This design was run with a modified .lib file in place of the original IHP SG13G2 PDK's. Gate delays, capacitances and power were changed (see the excerpt below), so these are not the results of the original IHP SG13G2. The PDK's .lef, .gds and wire RC files are unchanged.

$ cat config.mk
export PLATFORM = ihp-sg13g2
export DESIGN_NAME = act_pipe_arr
export DESIGN_NICKNAME = d
export VERILOG_FILES = /design/src/rtl/act_pipe_arr.sv
export SDC_FILE = /design/constraint.sdc
export NUM_CORES = 1
export LEC_CHECK = 0
export BUFFER_PORTS_ARGS = -buffer_cell sg13g2_buf_2
export CELL_PAD_IN_SITES_DETAIL_PLACEMENT = 1
export CELL_PAD_IN_SITES_GLOBAL_PLACEMENT = 1
export CORE_AREA = 20 20 322 325
export CTS_CLUSTER_SIZE = 4
export DETAILED_ROUTE_END_ITERATION = 10
export DIE_AREA = 0 0 342 345
export GPL_ROUTABILITY_DRIVEN = 1
export LIB_FILES = /design/modified/sg13g2_stdcell_typ_1p20V_25C.lib
export PLACE_DENSITY = 0.81
export SLEW_MARGIN = 10
export SYNTH_ARGS = -nofsm -noshare
export SYNTH_HDL_FRONTEND = slang
export SYNTH_SLANG_ARGS = --single-unit
$ cat constraint.sdc
create_clock -name clk -period 5.55 [get_ports clk]
set_input_delay 0.8325 -clock clk [delete_from_list [all_inputs] [get_ports clk]]
set_output_delay 0.8325 -clock clk [all_outputs]
set_load 0.01 [all_outputs]
$ cat src/rtl/act_pipe_arr.sv
// act_pipe_arr: two-stage pipelined activation array.
// Each beat carries LANES signed lanes, plus the mode, clip bound and lane mask
// that were present when it was accepted. The result is registered in the
// second stage. A saturating counter tracks how many zero lanes are delivered.
module act_pipe_arr #(
    parameter int DATA_WIDTH = 16,
    parameter int LANES      = 9,
    parameter int LEAK_SHIFT = 3,
    parameter int CNT_WIDTH  = 32
) (
    input  logic                        clk,
    input  logic                        rst_n,
    input  logic [1:0]                  mode,
    input  logic [DATA_WIDTH-2:0]       clip_max,
    input  logic [LANES-1:0]            lane_en,
    input  logic                        in_valid,
    output logic                        in_ready,
    input  logic [LANES*DATA_WIDTH-1:0] in_data,
    output logic                        out_valid,
    input  logic                        out_ready,
    output logic [LANES*DATA_WIDTH-1:0] out_data,
    input  logic                        cnt_clr,
    output logic [CNT_WIDTH-1:0]        zero_count
);

    localparam int ZW = $clog2(LANES + 1);
    localparam int SW = CNT_WIDTH + ZW;
    localparam logic [CNT_WIDTH-1:0] CNT_MAX = {CNT_WIDTH{1'b1}};

    // Stage 1: captured beat and its controls
    logic                        s1_valid_reg;
    logic [LANES*DATA_WIDTH-1:0] s1_data_reg;
    logic [1:0]                  s1_mode_reg;
    logic [DATA_WIDTH-2:0]       s1_clip_reg;
    logic [LANES-1:0]            s1_en_reg;

    // Stage 2: computed result
    logic                        s2_valid_reg;
    logic [LANES*DATA_WIDTH-1:0] s2_data_reg;

    logic [CNT_WIDTH-1:0]        zero_count_reg;
    logic [CNT_WIDTH-1:0]        zero_count_next;

    logic [LANES*DATA_WIDTH-1:0] result;
    logic [LANES-1:0]            zero_flag;
    logic [ZW-1:0]               zero_lanes;
    logic [SW-1:0]               cnt_sum;
    logic                        adv2;

    // S2 may advance when it is empty or its beat is being taken; S1 loads
    // whenever it is empty or able to hand its beat forward.
    assign adv2     = !s2_valid_reg || out_ready;
    assign in_ready = !s1_valid_reg || adv2;

    assign out_valid  = s2_valid_reg;
    assign out_data   = s2_data_reg;
    assign zero_count = zero_count_reg;

    // Stage 1 register: capture the beat together with the controls that apply to it
    always_ff @(posedge clk or negedge rst_n) begin
        if (!rst_n) begin
            s1_valid_reg <= 1'b0;
            s1_data_reg  <= '0;
            s1_mode_reg  <= 2'd0;
            s1_clip_reg  <= '0;
            s1_en_reg    <= '0;
        end else if (in_ready) begin
            s1_valid_reg <= in_valid;
            if (in_valid) begin
                s1_data_reg <= in_data;
                s1_mode_reg <= mode;
                s1_clip_reg <= clip_max;
                s1_en_reg   <= lane_en;
            end
        end
    end

    // Per-lane activation on the stage-1 beat
    generate
        for (genvar gi = 0; gi < LANES; gi++) begin : g_lane
            logic [DATA_WIDTH-1:0] x;
            logic [DATA_WIDTH-1:0] y;
            logic                  x_neg;
            logic                  x_zero;

            assign x      = s1_data_reg[gi*DATA_WIDTH +: DATA_WIDTH];
            assign x_neg  = x[DATA_WIDTH-1];
            assign x_zero = ~|x;

            // Select the lane result; a masked lane always yields zero
            always_comb begin
                y = '0;
                if (s1_en_reg[gi]) begin
                    case (s1_mode_reg)
                        2'd0: y = x;
                        2'd1: y = (x_neg || x_zero) ? '0 : x;
                        2'd2: y = x_neg ? DATA_WIDTH'($signed(x) >>> LEAK_SHIFT) : x;
                        2'd3: begin
                            if (x_neg || x_zero)
                                y = '0;
                            else if (x[DATA_WIDTH-2:0] > s1_clip_reg)
                                y = {1'b0, s1_clip_reg};
                            else
                                y = x;
                        end
                        default: y = '0;
                    endcase
                end
            end

            assign result[gi*DATA_WIDTH +: DATA_WIDTH] = y;
            assign zero_flag[gi] = ~|s2_data_reg[gi*DATA_WIDTH +: DATA_WIDTH];
        end
    endgenerate

    // Stage 2 register: hold the result while downstream stalls
    always_ff @(posedge clk or negedge rst_n) begin
        if (!rst_n) begin
            s2_valid_reg <= 1'b0;
            s2_data_reg  <= '0;
        end else if (adv2) begin
            s2_valid_reg <= s1_valid_reg;
            if (s1_valid_reg)
                s2_data_reg <= result;
        end
    end

    // Count zero lanes of the beat on the output and saturate the sum
    always_comb begin
        zero_lanes = '0;
        for (int i = 0; i < LANES; i++)
            zero_lanes = zero_lanes + ZW'(zero_flag[i]);
        cnt_sum = SW'(zero_count_reg) + SW'(zero_lanes);
        zero_count_next = (cnt_sum > SW'(CNT_MAX)) ? CNT_MAX : cnt_sum[CNT_WIDTH-1:0];
    end

    // Zero counter: clear has priority over a counting handshake
    always_ff @(posedge clk or negedge rst_n) begin
        if (!rst_n)
            zero_count_reg <= '0;
        else if (cnt_clr)
            zero_count_reg <= '0;
        else if (s2_valid_reg && out_ready)
            zero_count_reg <= zero_count_next;
    end

endmodule

$ cat ihp-sg13g2_excerpts/config.mk
# Some lines of ihp-sg13g2/config.mk
# The design's config.mk overrides what is set with ?=.
export DONT_USE_CELLS += \
sg13g2_lgcp_1 \
sg13g2_sighold \
sg13g2_slgcp_1 \
sg13g2_dfrbp_2
export IO_PLACER_V ?= Metal2
export IO_PLACER_H ?= Metal3
export MIN_ROUTING_LAYER    ?= Metal2
export MAX_ROUTING_LAYER    ?= Metal5
$ cat ihp-sg13g2_excerpts/tech.lef
# Some lines of ihp-sg13g2/lef/sg13g2_tech.lef
LAYER Metal2
  TYPE ROUTING ;
  DIRECTION VERTICAL ;
  PITCH 0.48 ;
  WIDTH 0.20 ;
END Metal2
LAYER Metal3
  TYPE ROUTING ;
  DIRECTION HORIZONTAL ;
  PITCH 0.42 ;
  WIDTH 0.20 ;
END Metal3
LAYER Metal4
  TYPE ROUTING ;
  DIRECTION VERTICAL ;
  PITCH 0.48 ;
  WIDTH 0.20 ;
END Metal4
LAYER Metal5
  TYPE ROUTING ;
  DIRECTION HORIZONTAL ;
  PITCH 0.42 ;
  WIDTH 0.20 ;
END Metal5
# Some lines of ihp-sg13g2/lef/sg13g2_stdcell.lef
SITE CoreSite
  CLASS CORE ;
  SIZE 0.48 BY 3.78 ;
END CoreSite
$ cat ihp-sg13g2_excerpts/setRC.tcl
# Some lines of ihp-sg13g2/setRC.tcl
# Resistance in kohm and capacitance in pF, per um of wire. Final timing uses extracted values instead.
set_layer_rc -layer Metal2 -resistance 2.53519E-03 -capacitance 1.69121E-04
set_layer_rc -layer Metal3 -resistance 1.54329E-03 -capacitance 1.82832E-04
set_layer_rc -layer Metal4 -resistance 6.31424E-04 -capacitance 1.66454E-04
set_layer_rc -layer Metal5 -resistance 6.84051E-04 -capacitance 8.57431E-05
set_wire_rc -signal -resistance 2.07259E-03 -capacitance 1.73072E-04
set_wire_rc -clock -resistance 2.48603E-03 -capacitance 1.44812E-04
$ cat ihp-sg13g2_excerpts/modified/cells.lib
/* Modified .lib (not the original IHP SG13G2 values) */
/* Excerpt of the modified library that the flow read. Cells: for some kinds of gate, the type with
   the most instances after synthesis (run 1). It also covers part of the worst setup path after
   synthesis (run 1). Delay tables are given for some arcs of that path, cut to the rows and columns
   near its slews and loads. Of an arc's conditions, only those that set its delay on the path are
   kept. Further tables are examples, with their first few index points only. Everything else is
   left out. */
/* /design/modified/sg13g2_stdcell_typ_1p20V_25C.lib (modified) */
library (sg13g2_stdcell_typ_1p20V_25C) {
  delay_model : table_lookup;
  capacitive_load_unit (1,pf);
  leakage_power_unit : "1pW";
  time_unit : "1ns";
  voltage_unit : "1V";
  input_threshold_pct_fall : 50;
  input_threshold_pct_rise : 50;
  nom_voltage : 1.2;
  output_threshold_pct_fall : 50;
  output_threshold_pct_rise : 50;
  slew_lower_threshold_pct_fall : 20;
  slew_lower_threshold_pct_rise : 20;
  slew_upper_threshold_pct_fall : 80;
  slew_upper_threshold_pct_rise : 80;
  power_lut_template (POWER_7x7ds1) {
    variable_1 : input_transition_time;
    variable_2 : total_output_net_capacitance;
  }
  lu_table_template (TIMING_DELAY_7x7ds1) {
    variable_1 : input_net_transition;
    variable_2 : total_output_net_capacitance;
  }
  power_lut_template (passive_POWER_7x1ds1) {
    variable_1 : input_transition_time;
  }
  cell (sg13g2_a21oi_1) {
    area : 9.072;
    cell_leakage_power : 206.059;
    pin (Y) {
      direction : "output";
      function : "!((A1*A2)+B1)";
    }
    pin (A1) {
      direction : "input";
      capacitance : 0.00286322;
    }
    pin (A2) {
      direction : "input";
      capacitance : 0.00289702;
    }
    pin (B1) {
      direction : "input";
      capacitance : 0.00273438;
    }
  }
  cell (sg13g2_a221oi_1) {
    area : 14.5152;
    pin (Y) {
      direction : "output";
      function : "!((A1*A2)+(B1*B2)+C1)";
      timing () {
        related_pin : "A2";
        timing_sense : negative_unate;
        timing_type : combinational;
        when : "(A1 * B1 * !B2 * !C1)";
        cell_rise (TIMING_DELAY_7x7ds1) {
          index_1 ("0.0186, 0.0966, 0.174");
          index_2 ("0.001, 0.0234");
          values ( \
            "0.0782899, 0.210064", \
            "0.0982661, 0.23087", \
            "0.111837, 0.246327" \
          );
        }
      }
    }
    pin (A1) {
      direction : "input";
      capacitance : 0.00281822;
    }
    pin (A2) {
      direction : "input";
      capacitance : 0.00285235;
    }
    pin (B1) {
      direction : "input";
      capacitance : 0.0027783;
    }
    pin (B2) {
      direction : "input";
      capacitance : 0.00286956;
    }
    pin (C1) {
      direction : "input";
      capacitance : 0.0027131;
    }
  }
  cell (sg13g2_and2_1) {
    area : 9.072;
    cell_leakage_power : 184.397;
    pin (X) {
      direction : "output";
      function : "(A*B)";
    }
    pin (A) {
      direction : "input";
      capacitance : 0.00239001;
    }
    pin (B) {
      direction : "input";
      capacitance : 0.00238395;
    }
  }
  cell (sg13g2_and4_1) {
    area : 14.5152;
    pin (X) {
      direction : "output";
      function : "(A*B*C*D)";
      timing () {
        related_pin : "A";
        timing_sense : positive_unate;
        timing_type : combinational;
        cell_rise (TIMING_DELAY_7x7ds1) {
          index_1 ("0.0186, 0.0966");
          index_2 ("0.001, 0.0234");
          values ( \
            "0.144504, 0.249745", \
            "0.182702, 0.288815" \
          );
        }
      }
    }
    pin (A) {
      direction : "input";
      capacitance : 0.00222758;
    }
    pin (B) {
      direction : "input";
      capacitance : 0.00234604;
    }
    pin (C) {
      direction : "input";
      capacitance : 0.00234172;
    }
    pin (D) {
      direction : "input";
      capacitance : 0.0023492;
    }
  }
  cell (sg13g2_buf_1) {
    area : 7.2576;
    cell_leakage_power : 204.086;
    pin (X) {
      direction : "output";
      function : "A";
      internal_power () {
        related_pin : "A";
        rise_power (POWER_7x7ds1) {
          index_1 ("0.0186, 0.0966");
          index_2 ("0.001, 0.0234, 0.039");
          values ( \
            "0.00571442, 0.00612442, 0.00611389", \
            "0.00544305, 0.00577911, 0.00585591" \
          );
        }
      }
    }
    pin (A) {
      direction : "input";
      capacitance : 0.00215022;
    }
  }
  cell (sg13g2_buf_2) {
    area : 9.072;
    pin (X) {
      direction : "output";
      function : "A";
      timing () {
        related_pin : "A";
        timing_sense : positive_unate;
        timing_type : combinational;
        cell_rise (TIMING_DELAY_7x7ds1) {
          index_1 ("0.0186, 0.0966");
          index_2 ("0.001, 0.0468, 0.078");
          values ( \
            "0.0633572, 0.142608, 0.192063", \
            "0.105664, 0.186137, 0.235537" \
          );
        }
      }
    }
    pin (A) {
      direction : "input";
      capacitance : 0.0024883;
    }
  }
  cell (sg13g2_dfrbpq_1) {
    area : 48.9888;
    cell_leakage_power : 622.83;
    pin (Q) {
      direction : "output";
      function : "IQ";
      timing () {
        related_pin : "CLK";
        timing_sense : non_unate;
        timing_type : rising_edge;
        cell_rise (TIMING_DELAY_7x7ds1) {
          index_1 ("0.0186, 0.0966");
          index_2 ("0.001, 0.0234");
          values ( \
            "0.12036, 0.170598", \
            "0.14929, 0.199971" \
          );
        }
      }
    }
    pin (CLK) {
      direction : "input";
      capacitance : 0.00276968;
      internal_power () {
        rise_power (passive_POWER_7x1ds1) {
          index_1 ("0.0186, 0.0966");
          values ( \
            "0.0110468, 0.0106605" \
          );
        }
      }
    }
    pin (D) {
      direction : "input";
      capacitance : 0.00141962;
    }
    pin (RESET_B) {
      direction : "input";
      capacitance : 0.00508666;
    }
    ff (IQ,IQN) {
      clear : "RESET_B'";
      clocked_on : "CLK";
      next_state : "D";
    }
  }
  cell (sg13g2_inv_1) {
    area : 5.4432;
    cell_leakage_power : 77.4939;
    pin (Y) {
      direction : "output";
      function : "!(A)";
      timing () {
        related_pin : "A";
        timing_sense : negative_unate;
        timing_type : combinational;
        cell_rise (TIMING_DELAY_7x7ds1) {
          index_1 ("0.0186, 0.0966, 0.174");
          index_2 ("0.001, 0.0234");
          values ( \
            "0.0170687, 0.0704644", \
            "0.0330617, 0.105725", \
            "0.0410512, 0.133655" \
          );
        }
      }
    }
    pin (A) {
      direction : "input";
      capacitance : 0.00384238;
    }
  }
  cell (sg13g2_mux2_1) {
    area : 18.144;
    cell_leakage_power : 524.702;
    pin (X) {
      direction : "output";
      function : "(!S*A0)+(S*A1)";
      timing () {
        related_pin : "A0";
        timing_sense : positive_unate;
        timing_type : combinational;
        cell_rise (TIMING_DELAY_7x7ds1) {
          index_1 ("0.0186, 0.0966, 0.174");
          index_2 ("0.001, 0.0234, 0.039");
          values ( \
            "0.068431, 0.1296, 0.168049", \
            "0.0991918, 0.160649, 0.199182", \
            "0.120124, 0.182355, 0.221012" \
          );
        }
      }
      internal_power () {
        related_pin : "S";
        rise_power (POWER_7x7ds1) {
          index_1 ("0.0186, 0.0966");
          index_2 ("0.001, 0.0234, 0.039");
          values ( \
            "0.010166, 0.0105923, 0.0106231", \
            "0.0100637, 0.0104683, 0.0105337" \
          );
        }
      }
    }
    pin (A0) {
      direction : "input";
      capacitance : 0.00361472;
    }
    pin (A1) {
      direction : "input";
      capacitance : 0.00374999;
    }
    pin (S) {
      direction : "input";
      capacitance : 0.0065654;
    }
  }
  cell (sg13g2_nand2_1) {
    area : 7.2576;
    cell_leakage_power : 102.369;
    pin (Y) {
      direction : "output";
      function : "!(A*B)";
    }
    pin (A) {
      direction : "input";
      capacitance : 0.00300137;
    }
    pin (B) {
      direction : "input";
      capacitance : 0.00309724;
    }
  }
  cell (sg13g2_nand4_1) {
    area : 10.8864;
    pin (Y) {
      direction : "output";
      function : "!(A*B*C*D)";
      timing () {
        related_pin : "D";
        timing_sense : negative_unate;
        timing_type : combinational;
        cell_fall (TIMING_DELAY_7x7ds1) {
          index_1 ("0.0186, 0.0966");
          index_2 ("0.001, 0.0234");
          values ( \
            "0.0746607, 0.234801", \
            "0.0979146, 0.260987" \
          );
        }
      }
    }
    pin (A) {
      direction : "input";
      capacitance : 0.00298587;
    }
    pin (B) {
      direction : "input";
      capacitance : 0.00313075;
    }
    pin (C) {
      direction : "input";
      capacitance : 0.00315023;
    }
    pin (D) {
      direction : "input";
      capacitance : 0.00311931;
    }
  }
  cell (sg13g2_nor2_1) {
    area : 7.2576;
    cell_leakage_power : 119.41;
    pin (Y) {
      direction : "output";
      function : "!(A+B)";
    }
    pin (A) {
      direction : "input";
      capacitance : 0.00279743;
    }
    pin (B) {
      direction : "input";
      capacitance : 0.00268554;
    }
  }
  cell (sg13g2_nor2b_2) {
    area : 12.7008;
    pin (Y) {
      direction : "output";
      function : "!(A+!B_N)";
      timing () {
        related_pin : "B_N";
        timing_sense : positive_unate;
        timing_type : combinational;
        cell_rise (TIMING_DELAY_7x7ds1) {
          index_1 ("0.0186, 0.0966");
          index_2 ("0.001, 0.0468");
          values ( \
            "0.053419, 0.145508", \
            "0.0792771, 0.171446" \
          );
        }
      }
    }
    pin (A) {
      direction : "input";
      capacitance : 0.00521792;
    }
    pin (B_N) {
      direction : "input";
      capacitance : 0.00246603;
    }
  }
  cell (sg13g2_o21ai_1) {
    area : 9.072;
    cell_leakage_power : 148.169;
    pin (Y) {
      direction : "output";
      function : "!((A1+A2)*B1)";
      timing () {
        related_pin : "A1";
        timing_sense : negative_unate;
        timing_type : combinational;
        cell_rise (TIMING_DELAY_7x7ds1) {
          index_1 ("0.0186, 0.0966, 0.174");
          index_2 ("0.001, 0.0234, 0.039");
          values ( \
            "0.0668415, 0.223627, 0.330984", \
            "0.0953483, 0.256032, 0.363672", \
            "0.113884, 0.283765, 0.391799" \
          );
        }
      }
    }
    pin (A1) {
      direction : "input";
      capacitance : 0.00380985;
    }
    pin (A2) {
      direction : "input";
      capacitance : 0.00377488;
    }
    pin (B1) {
      direction : "input";
      capacitance : 0.00362688;
    }
  }
  cell (sg13g2_or2_1) {
    area : 9.072;
    cell_leakage_power : 207.96;
    pin (X) {
      direction : "output";
      function : "(A+B)";
      timing () {
        related_pin : "B";
        timing_sense : positive_unate;
        timing_type : combinational;
        cell_fall (TIMING_DELAY_7x7ds1) {
          index_1 ("0.0186, 0.0966");
          index_2 ("0.001, 0.0234");
          values ( \
            "0.100639, 0.17643", \
            "0.138033, 0.214837" \
          );
        }
      }
    }
    pin (A) {
      direction : "input";
      capacitance : 0.00283906;
    }
    pin (B) {
      direction : "input";
      capacitance : 0.00264169;
    }
  }
  cell (sg13g2_xnor2_1) {
    area : 14.5152;
    cell_leakage_power : 212.296;
    pin (Y) {
      direction : "output";
      function : "!(A^B)";
      timing () {
        related_pin : "A";
        timing_sense : non_unate;
        timing_type : combinational;
        cell_rise (TIMING_DELAY_7x7ds1) {
          index_1 ("0.0186, 0.0966");
          index_2 ("0.001, 0.0234, 0.039");
          values ( \
            "0.0641874, 0.21997, 0.326089", \
            "0.0966866, 0.257928, 0.364477" \
          );
        }
      }
    }
    pin (A) {
      direction : "input";
      capacitance : 0.0062964;
    }
    pin (B) {
      direction : "input";
      capacitance : 0.00569891;
    }
  }
}
The following results are with the modified .lib, not the original.
======== Use of the excerpt's cells after synthesis (run 1) ========
cells by type
  library cell      count  total area (um^2)
  buf_1             365    2649.0
  dfrbpq_1          348    17048.1
  mux2_1            281    5098.5
  nand2_1           221    1603.9
  a21oi_1           180    1633.0
  a221oi_1          143    2075.7
  o21ai_1           130    1179.4
  nor2_1            120    870.9
  inv_1             96     522.5
  and2_1            59     535.2
  xnor2_1           44     638.7
  nand4_1           41     446.3
  or2_1             15     136.1
  and4_1            10     145.2
  buf_2             7      63.5
  nor2b_2           2      25.4
  other types (22)  528    5926.1
  all cells         2590   40597.5

======== Worst setup path after synthesis (run 1), arc by arc ========
OpenSTA, ideal clock, no wires.
start of the path
  path kind ............................... register -> register
  launch clock arrival .................... 0.0000 ns
arc by arc
  library cell  pins      transitions   input transition (ns)  fanout  load capacitance (pF)  arc delay (ns)  output arrival (ns)
  dfrbpq_1      CLK to Q  rise to rise  0.0000                 2       0.0183                 0.1521          0.1521
  buf_8         A to X    rise to rise  0.0643                 5       0.0131                 0.0935          0.2456
  and4_1        A to X    rise to rise  0.0252                 1       0.0025                 0.1550          0.4006
  buf_2         A to X    rise to rise  0.0475                 3       0.0085                 0.0920          0.4926
  and2_1        B to X    rise to rise  0.0346                 1       0.0083                 0.1265          0.6191
  buf_8         A to X    rise to rise  0.0607                 4       0.0114                 0.0908          0.7100
  and3_2        C to X    rise to rise  0.0242                 1       0.0083                 0.1794          0.8894
  buf_8         A to X    rise to rise  0.0565                 5       0.0138                 0.0896          0.9790
  and3_1        C to X    rise to rise  0.0252                 1       0.0025                 0.1404          1.1194
  buf_2         A to X    rise to rise  0.0399                 3       0.0114                 0.0930          1.2124
  and2_1        B to X    rise to rise  0.0407                 1       0.0083                 0.1296          1.3420
  buf_8         A to X    rise to rise  0.0607                 4       0.0126                 0.0914          1.4334
  and2_2        B to X    rise to rise  0.0248                 1       0.0083                 0.1288          1.5622
  buf_8         A to X    rise to rise  0.0474                 4       0.0114                 0.0835          1.6457
  and3_2        C to X    rise to rise  0.0234                 1       0.0083                 0.1791          1.8248
  buf_8         A to X    rise to rise  0.0565                 5       0.0140                 0.0897          1.9144
  nor2b_2       B_N to Y  rise to rise  0.0253                 3       0.0088                 0.0713          1.9857
  nor2b_2       B_N to Y  rise to rise  0.0410                 3       0.0094                 0.0778          2.0636
  nand4_1       D to Y    rise to fall  0.0430                 1       0.0034                 0.0990          2.1625
  buf_4         A to X    fall to fall  0.0747                 5       0.0131                 0.1106          2.2731
  or2_1         B to X    fall to fall  0.0306                 1       0.0028                 0.1125          2.3856
  a221oi_1      A2 to Y   fall to rise  0.0323                 1       0.0014                 0.0842          2.4698
at the end point
  arrival ................................. 2.4698 ns
  data required time ...................... 5.4514 ns
  setup slack ............................. 2.9816 ns

The following results are with the modified .lib, not the original.
==> impl_metrics.ini, run 1 <==
[outcome]
status = finished, violations left
violations = max-fanout violations

[timing]
relSlewSlack_pct = 73.9
fin_skew_ns = 0.0131
max_clock_freq_mhz = 317
rsz0062_at_grt = no
period_minus_slack_ns = 3.16
slew_violations = 0
drv_fanout = 1
min_period_over_period_pct = 56.9
setup-tns-final_ns = 0
hold_violations = 0
worst_pin_slew_ns = 0.654
setup_violations = 0

[drt]
drc = 0
metal2_length_mm = 62.8
via_count = 22080
drt_iter0_drc = 1926
metal3WireLength_mm = 55.4
post_drt_wl_per_cell_um = 43.5
wl_metal4_mm = 9.11
final_antenna_net_count = 0
via_per_inst = 7.54
firstDrtPassIters = 5
wl_mm = 127

[floorplanning]
fp.dieW_um = 342
coreArea_um2 = 90000
die_h_um = 345
rows = 79
die-area_um2 = 118000
n_tap_cell = 0
start_util_pct = 45.1
io_pins = 353

[placed_design]
hpwl_mm = 95.5
gp_congestion = 0.568
port-buffer-count = 352
place_area_um2 = 42600

[cells_and_area]
regArea_um2 = 17000
syn_to_final_growth_pct = 17.6
drive_gt1_share_pct = 16.5
final_common_cell = buf_2
multi_input_area_um2 = 20000
nFillCells = 5842
design_area_um2 = 47700
final_cell_mix = buf_2, dfrbpq_1, mux2_1
n_antenna_cell = 0
finalNetCount = 3095

[grt]
grt_pass1_wl_mm = 185
grt_usage_pct = 13.8
overflow = 0
grt_start_max_net_pins = 17
grt_pass1_vias = 22127
antenna_found_initial = 0

[cts]
post-cts-setup-buffer-count = 0
cts_resized = 0
cts_tree = done
cts.htree.levels = 4
cts_made_buffers = 104
cts_max_path_buffers = 3
cts.sinks = 348
path_clk_slew_ns = 0.02
clk-insertion-delay-late_ns = 0.39
cts-root-buf = buf_16
ctsHoldBuffers = 0

[yosys]
synth_fp_nets = 2765
ys.flop_type = dfrbpq_1
syn_avg_cell_area_um2 = 15.7
synth-seq-area-share_pct = 42.0
yosysTopAreaCell = dfrbpq_1
yosys_warnings = 1
syn-cell-area_um2 = 40600
netlist.area_leader.share_pct = 42.0
synth_seq_cells = 348
netlist_instances = 2590
synth.distinct_cells = 38
netlist_top_cells_area = dfrbpq_1, mux2_1, buf_1

[worst_setup_path]
critical_path_peak_fanout = 8
crit_family = simple AND/OR/NAND/NOR gates
cp-start-kind = flip-flop
path_class = flip-flop to flip-flop
cpMaxStageDelayCell = xor2_1
critical_path_arrival_ns = 3.44
crit_required_ns = 5.83
end_kind = flip-flop
max_stage_delay_ns = 0.54
crit_chain = nor4_1 -> nand4_1 -> xor2_1 -> xor2_1 -> o21ai_1 -> nand3_1 -> nand3_1 -> a21oi_1 -> a221oi_1 -> and2_1 -> o21ai_1 -> a221oi_1
cp.buffers_inverters = 0

[flow_run]
drv_cap = 0

[worst_hold_path]
hold_path_class = flip-flop to flip-flop

[power]
powerDensity_nw_per_um2 = 221
p_leak_nw = 3890
max-vdd-ir-drop_uv = 4390
## logic make-up (layout without fill, tap and decap cells)
| logic type | count (synthesis) | count (layout) | share of synthesized area (%) |
|---|---|---|---|
| compound gates | 601 | 601 | 16.3 |
| xor+xnor | 80 | 80 | 2.86 |
| buf+inv | 483 | 820 | 8.85 |
| flops | 348 | 348 | 42.0 |
| mux | 281 | 281 | 12.6 |
| simple gates | 797 | 797 | 17.5 |
## worst register-to-register path, stage delays in order, from the launching register on
cell and delay, ns:
dfrbpq_1 0.14, nor4_1 0.14, nand4_1 0.35, xor2_1 0.54, xor2_1 0.26, o21ai_1 0.30
nand3_1 0.17, nand3_1 0.07, a21oi_1 0.13, a221oi_1 0.32, and2_1 0.35, o21ai_1 0.15
a221oi_1 0.12
## through the flow
step | util [%] | hold slack, ns | setup WS, ns | power, mW | std cells
2_1_floorplan | - | 0.214 | 2.98 | 5.68 | 2590
3_3_place_gp | 47.3 | 0.219 | 2.62 | 6.39 | 2814
3_5_place_dp | 47.3 | 0.219 | 2.54 | 6.47 | 2814
4_1_cts | 53.0 | 0.225 | 2.47 | 10.5 | 2927
5_1_grt | 53.0 | 0.237 | 2.15 | 10.9 | 2927
6_report | 53.0 | 0.228 | 2.39 | 10.6 | 2927
## Yosys cell counts, drive strengths merged (36+ instances only)
library cell	count
buf	387
dfrbpq	348
mux2	281
nand2	223
a21oi	182
a221oi	143
o21ai	130
nor2	121
inv	96
a22oi	89
nor4	85
nor3	78
nand2b	62
and2	61
a21o	57
nor2b	47
xnor2	44
nand4	41
xor2	36
## cell type report
type,instances,share of cell area (%)
clock buffers,113,10.7
inverters,96,1.09
multi-input cells,1759,41.8
flip-flops and latches,348,35.7
repair buffers,611,10.6
## report_power, final
part	switching, mW	internal (mW)
logic	1.20	1.02
registers	0.420	3.90
clock network	1.07	2.94
total	2.70	7.85
## final timing paths
kind                                            start                          to  slack (ns)  depth (start not counted)
max                         out_data[138]$_DFFE_PN0P_   zero_count[2]$_DFFE_PN0P_        2.39                         12
min                        zero_count[23]$_DFFE_PN0P_  zero_count[23]$_DFFE_PN0P_        0.23                          2
max reg2reg                 out_data[138]$_DFFE_PN0P_   zero_count[2]$_DFFE_PN0P_        2.39                         12
min reg2reg                zero_count[23]$_DFFE_PN0P_  zero_count[23]$_DFFE_PN0P_        0.23                          2
max in group asynchronous                       rst_n    out_data[73]$_DFFE_PN0P_        3.40                          6
min in group asynchronous                       rst_n   out_data[115]$_DFFE_PN0P_        0.74                          1
## routing by layer
| metal | vias up | global-route usage, % | part of all wire (%) |
|---|---|---|---|
| Metal1 | 10083 | - | - |
| Metal2 | 10845 | 34.1 | 49 |
| Metal3 | 1124 | 21.2 | 43 |
| Metal4 | 28 | 1.43 | 7.1 |
| Metal5 | - | 0 | 0.12 |
(Power assumes the default switching activity.)
==> inputs of run 2 (changes only) <==
--- a/config.mk
+++ b/config.mk
@@ -5,6 +5,7 @@
 export SDC_FILE = /design/constraint.sdc
 export NUM_CORES = 1
 export LEC_CHECK = 0
+export ABC_AREA = 1
 export BUFFER_PORTS_ARGS = -buffer_cell sg13g2_buf_2
 export CELL_PAD_IN_SITES_DETAIL_PLACEMENT = 1
 export CELL_PAD_IN_SITES_GLOBAL_PLACEMENT = 1
@@ -14,7 +15,7 @@
 export DIE_AREA = 0 0 342 345
 export GPL_ROUTABILITY_DRIVEN = 1
 export LIB_FILES = /design/modified/sg13g2_stdcell_typ_1p20V_25C.lib
-export PLACE_DENSITY = 0.81
+export PLACE_DENSITY = 0.82
 export SLEW_MARGIN = 10
 export SYNTH_ARGS = -nofsm -noshare
 export SYNTH_HDL_FRONTEND = slang
==> constraint.sdc (replaced) <==
create_clock -name clk -period 3.2 [get_ports clk]
set_input_delay 0.48 -clock clk [delete_from_list [all_inputs] [get_ports clk]]
set_output_delay 0.48 -clock clk [all_outputs]
set_load 0.01 [all_outputs]
The following results are with the modified .lib, not the original.
==> run 2 against run 1 <==
Effect of this change: the run still ends with max-fanout violations unresolved; combinational power is 66% higher; highest routed layer unchanged; clock skew fell by 0.0016 ns; cell count rose by 23%; global-route usage is 0.73 points higher; wire length rose by 4.8%; die area unchanged.
==> impl_metrics.ini, run 2 <==
[power]
max-vdd-ir-drop_uv = 12200
powerDensity_nw_per_um2 = 368
power_mw = 17.7
p_leak_nw = 3590

[drt]
metal3WireLength_mm = 59.0
wl_mm = 134
via_per_inst = 6.79
via_count = 24529
wl_metal4_mm = 10.8
firstDrtPassIters = 5
drc = 0
metal2_length_mm = 63.5
drt_iter0_drc = 2222
final_antenna_net_count = 0
post_drt_wl_per_cell_um = 37.0

[timing]
min_period_over_period_pct = 86.2
worst_pin_slew_ns = 0.626
max_clock_freq_mhz = 363
hold_violations = 0
setup-tns-final_ns = 0
relSlewSlack_pct = 75.0
rsz0062_at_grt = no
drv_fanout = 1
setup_violations = 0
slew_violations = 0
fin_skew_ns = 0.0115
period_minus_slack_ns = 2.76

[placed_design]
port-buffer-count = 352
dp_cells = 3498
hpwl_mm = 104
gp_congestion = 0.582

[grt]
grt_start_max_net_pins = 17
grt_pass1_wl_mm = 194
antenna_found_initial = 0
grt_usage_pct = 14.5
overflow = 0
grt_pass1_vias = 24302

[cts]
clk-insertion-delay-late_ns = 0.39
ctsHoldBuffers = 0
cts_max_path_buffers = 3
cts_resized = 0
cts.sinks = 348
path_clk_slew_ns = 0.02
cts_made_buffers = 104
cts.htree.levels = 4
post-cts-setup-buffer-count = 0
cts_tree = done
cts-root-buf = buf_16

[cells_and_area]
drive_gt1_share_pct = 14.5
finalNetCount = 3779
stdcell_count = 3611
nFillCells = 6444
multi_input_area_um2 = 16700
regArea_um2 = 17000
final_common_cell = inv_1
fin_util_pct = 53.4
n_antenna_cell = 0
syn_to_final_growth_pct = 21.4
final_cell_mix = inv_1, buf_2, dfrbpq_1

[worst_setup_path]
crit_required_ns = 3.50
r2r_cells = 22
ff2ff_setup_slack_ns = 0.44
path_class = flip-flop to flip-flop
critical_path_arrival_ns = 3.06
max_stage_delay_ns = 0.55
cp-start-kind = flip-flop
rr_startpoint = out_data[89]$_DFFE_PN0P_
end_kind = flip-flop
crit_chain = nor4_1 -> nand4_1 -> inv_1 -> nor2_1 -> nor3_2 -> a21oi_1 -> nor2b_2 -> nor2b_2 -> nor2b_2 -> nor2b_2 -> nor4_2 -> nand3_1 -> nor4_2 -> nand2_2 -> nor3_2 -> nand2_2 -> nor4_2 -> buf_1 -> a21oi_1 -> a21oi_1 -> nor2b_1 -> inv_1
critical_path_peak_fanout = 8
worst_r2r_endpoint = zero_count[29]$_DFFE_PN0P_
cp_common_cell = nor2b_2
cpMaxStageDelayCell = nand4_1

[yosys]
yosys-top-cells-count = inv_1, dfrbpq_1, nor2_1
yosysTopAreaCell = dfrbpq_1
synth.distinct_cells = 30
netlist_top_cells_area = dfrbpq_1, inv_1, a22oi_1
syn_avg_cell_area_um2 = 12.7
netlist.area_leader.share_pct = 43.0
ys.flop_type = dfrbpq_1
yosysMostFrequentCell = inv_1
synth-seq-area-share_pct = 43.0
netlist_instances = 3120
syn-cell-area_um2 = 39600
synth_seq_cells = 348
yosys_warnings = 1
synth_fp_nets = 3295

[flow_run]
drv_cap = 0

[outcome]
status = finished, violations left
violations = max-fanout violations

[floorplanning]
die_h_um = 345
die-area_um2 = 118000
n_tap_cell = 0
rows = 79
start_util_pct = 44.0
io_pins = 353
coreArea_um2 = 90000
fp.dieW_um = 342

[worst_hold_path]
whs_path_depth = 2
min_from = cnt_clr
hold_path_end = zero_count[31]$_DFFE_PN0P_
hold_path_class = input pin to flip-flop
run 2: final cells by class:
class	count	share of cell area [%]
multi-input cells	1783	34.6
repair buffers	638	11.0
flip-flops and latches	348	35.4
inverters	729	8.25
clock buffers	113	10.7
run 2: kinds of logic after synthesis:
family / Yosys count / share of synthesized area, %
AOI/OAI and AO/OA: 849 / 22.1
xor gates and xnor gates: 19 / 0.696
buffers and inverters: 989 / 15.0
DFF: 348 / 43.0
muxes: 4 / 0.183
and+or+nand+nor: 911 / 19.0
run 2: critical path, delay by kind of cell (launching register included):
kind	cells	cell delay (ns)
AO/OA/AOI/OAI	3	0.19
buffers and inverters	3	0.44
flip-flops	1	0.15
AND/OR/NAND/NOR	16	1.88
run 2: per-layer routing:
metal   track usage, %  vias to the layer above  part of all wire (%)
Metal1               -                    11502                     -
Metal5               0                        -                  0.20
Metal3            22.9                     1262                    44
Metal2            35.1                    11728                    48
Metal4            1.59                       37                   8.1
run 2: worst max-delay path by stage:
stage / start / end
after CTS: out_data[66]$_DFFE_PN0P_ / zero_count[29]$_DFFE_PN0P_
after detailed placement: out_data[79]$_DFFE_PN0P_ / zero_count[26]$_DFFE_PN0P_
after global placement: out_data[82]$_DFFE_PN0P_ / zero_count[30]$_DFFE_PN0P_
after global routing: out_data[79]$_DFFE_PN0P_ / zero_count[20]$_DFFE_PN0P_
after floorplan: out_data[14]$_DFFE_PN0P_ / zero_count[26]$_DFFE_PN0P_
final: out_data[89]$_DFFE_PN0P_ / zero_count[29]$_DFFE_PN0P_
run 2: where the power goes:
| group | total [mW] | switching, mW | internal (mW) |
|---|---|---|---|
| logic | 3.68 | 2.40 | 1.28 |
| registers | 7.07 | 0.421 | 6.64 |
| clock network | 6.95 | 1.85 | 5.10 |
| total | 17.7 | 4.67 | 13.0 |
run 2: through the flow:
stage,cell area [µm²],setup WS [ns],hold slack (ns)
5_1_grt,48100,0.287,0.127
6_report,48100,0.442,0.211
3_5_place_dp,43000,0.524,0.210
3_3_place_gp,43000,0.665,0.207
4_1_cts,48100,0.492,0.151
2_1_floorplan,39600,1.10,0.212
==> inputs of run 3 (changes only) <==
--- a/config.mk
+++ b/config.mk
@@ -9,13 +9,15 @@
 export BUFFER_PORTS_ARGS = -buffer_cell sg13g2_buf_2
 export CELL_PAD_IN_SITES_DETAIL_PLACEMENT = 1
 export CELL_PAD_IN_SITES_GLOBAL_PLACEMENT = 1
-export CORE_AREA = 20 20 322 325
+export CORE_AREA = 20 20 318 321
+export CTS_BUF_LIST = sg13g2_buf_2
 export CTS_CLUSTER_SIZE = 4
 export DETAILED_ROUTE_END_ITERATION = 10
-export DIE_AREA = 0 0 342 345
+export DIE_AREA = 0 0 338 341
 export GPL_ROUTABILITY_DRIVEN = 1
 export LIB_FILES = /design/modified/sg13g2_stdcell_typ_1p20V_25C.lib
-export PLACE_DENSITY = 0.82
+export MAX_ROUTING_LAYER = Metal4
+export PLACE_DENSITY = 0.84
 export SLEW_MARGIN = 10
 export SYNTH_ARGS = -nofsm -noshare
 export SYNTH_HDL_FRONTEND = slang
The following results are with the modified .lib, not the original.
==> run 3 against run 2 <==
Effect of this change: the flow still finishes with violations (max-fanout violations); via count increased by 6.0%; highest routed layer is now Metal4; combinational power increased by 5.4%; critical path depth increased by 8; non-clock buffer count increased by 188; sequential cell count unchanged; design area decreased by 1.8%; worst hold slack improved by 0.027 ns.
==> impl_metrics.ini, run 3 (synthesized netlist as in run 2, its figures left out) <==
[outcome]
status = finished, violations left
violations = max-fanout violations

[flow_run]
drv_cap = 0

[power]
p_leak_nw = 3300
max-vdd-ir-drop_uv = 4230
powerDensity_nw_per_um2 = 274
power_mw = 12.9

[cells_and_area]
final_common_cell = inv_1
drive_gt1_share_pct = 14.6
finalNetCount = 3974
syn_to_final_growth_pct = 19.1
fin_util_pct = 53.8
nFillCells = 6513
final_cell_mix = inv_1, buf_2, dfrbpq_1

[worst_setup_path]
cp_common_cell = nor2_1
path_class = flip-flop to flip-flop
critical_path_peak_fanout = 5
end_kind = flip-flop
crit_required_ns = 3.86
critical_path_arrival_ns = 3.65
cp-start-kind = flip-flop
cpMaxStageDelayCell = dlygate4sd3_1
max_stage_delay_ns = 0.43

[floorplanning]
rows = 78
fp.dieW_um = 338
coreArea_um2 = 87700
die_h_um = 341
n_tap_cell = 0
io_pins = 353
die-area_um2 = 115000
start_util_pct = 45.2

[drt]
post_drt_wl_per_cell_um = 37.0
drt_iter0_drc = 2429
firstDrtPassIters = 5
wl_mm = 142
via_count = 26007
final_antenna_net_count = 0
drc = 0
via_per_inst = 6.79

[grt]
grt_pass1_wl_mm = 204
antenna_found_initial = 2
overflow = 0
grt_pass1_vias = 25533
grt_start_max_net_pins = 17
grt_usage_pct = 21.4

[timing]
min_period_over_period_pct = 93.7
max_clock_freq_mhz = 334
hold_violations = 0
slew_violations = 0
relSlewSlack_pct = 78.4
fin_skew_ns = 0.0941
worst_pin_slew_ns = 0.542
period_minus_slack_ns = 3.00
setup_violations = 0
setup-tns-final_ns = 0
drv_fanout = 1

[cts]
clk-insertion-delay-late_ns = 0.78
cts-root-buf = buf_2
cts_tree = done
cts_max_path_buffers = 3
cts_made_buffers = 111
cts.sinks = 348
path_clk_slew_ns = 0.10
cts.htree.levels = 4

[placed_design]
gp_congestion = 0.701
port-buffer-count = 352
hpwl_mm = 105

[worst_hold_path]
hold_path_class = input pin to asynchronous set/reset pin
-- run 3: changes by cell type in the layout (fill, tap and decap cells not counted), sizes merged --
cell and change:
dlygate4sd3 +175, buf +37, antennanp +3, inv +2
-- run 3: worst max-delay path: cells and delay by family (launching register included) --
kind	cells	cell delay (ns)
simple gates	26	2.01
buf+inv	2	0.49
flops	1	0.19
compound gates	2	0.15
-- run 3: per-layer routing --
metal   routed length (µm)  share of wire [%]  vias up  global-route usage [%]
Metal5                   0                  0        -                       -
Metal4               14800                 10        0                    2.87
Metal3               59600                 42     1649                    23.3
Metal2               67100                 47    12507                    37.7
Metal1                   -                  -    11851                       -
-- run 3: final timing paths --
kind,end,cells after the start,slack (ns),startpoint
setup reg to reg,zero_count[31]$_DFFE_PN0P_,30,0.20,out_data[65]$_DFFE_PN0P_
min in group clk,out_valid$_DFFE_PN0P_,2,0.25,s1_valid_reg$_DFFE_PN0P_
setup / recovery,zero_count[31]$_DFFE_PN0P_,30,0.20,out_data[65]$_DFFE_PN0P_
max in group asynchronous,s1_data_reg[57]$_DFFE_PN0P_,5,2.03,rst_n
hold reg to reg,out_valid$_DFFE_PN0P_,2,0.25,s1_valid_reg$_DFFE_PN0P_
hold / removal,s1_data_reg[116]$_DFFE_PN0P_,2,0.24,rst_n
-- run 3: timing repair --
| action | 4_1_cts | 5_1_grt |
|---|---|---|
| setup endpoints to repair | 0 | 15 |
| setup buffers | 0 | 13 |
| gates resized for setup | 0 | 3 |
| hold buffers | 175 | 0 |
| endpoints found under the hold margin | 179 | 0 |
-- run 3: metrics by stage --
step	instances	hold WS [ns]	setup slack [ns]	area [µm²]
4_1_cts	3812	0.158	0.279	47100
2_1_floorplan	3120	0.212	1.10	39600
5_1_grt	3827	0.112	-0.0542	47200
6_report	3828	0.238	0.202	47200
3_5_place_dp	3498	0.215	0.345	43000
3_3_place_gp	3498	0.205	0.606	43000
-- run 3: area by class of cell --
cell class | count | area, µm² | area share, %
Antenna cell | 3 | 16.3 | 0.0346
Clock buffer | 137 | 1240 | 2.63
Clock inverter | 2 | 14.5 | 0.0307
Inverter | 729 | 3970 | 8.41
Multi-Input combinational cell | 1783 | 16700 | 35.3
Sequential cell | 348 | 17100 | 36.1
Timing Repair Buffer | 826 | 8260 | 17.5
-- run 3: power breakdown --
group	switching, mW	internal (mW)
sequential	0.426	6.59
clock	1.20	0.833
combinational	2.49	1.39
total	4.12	8.81
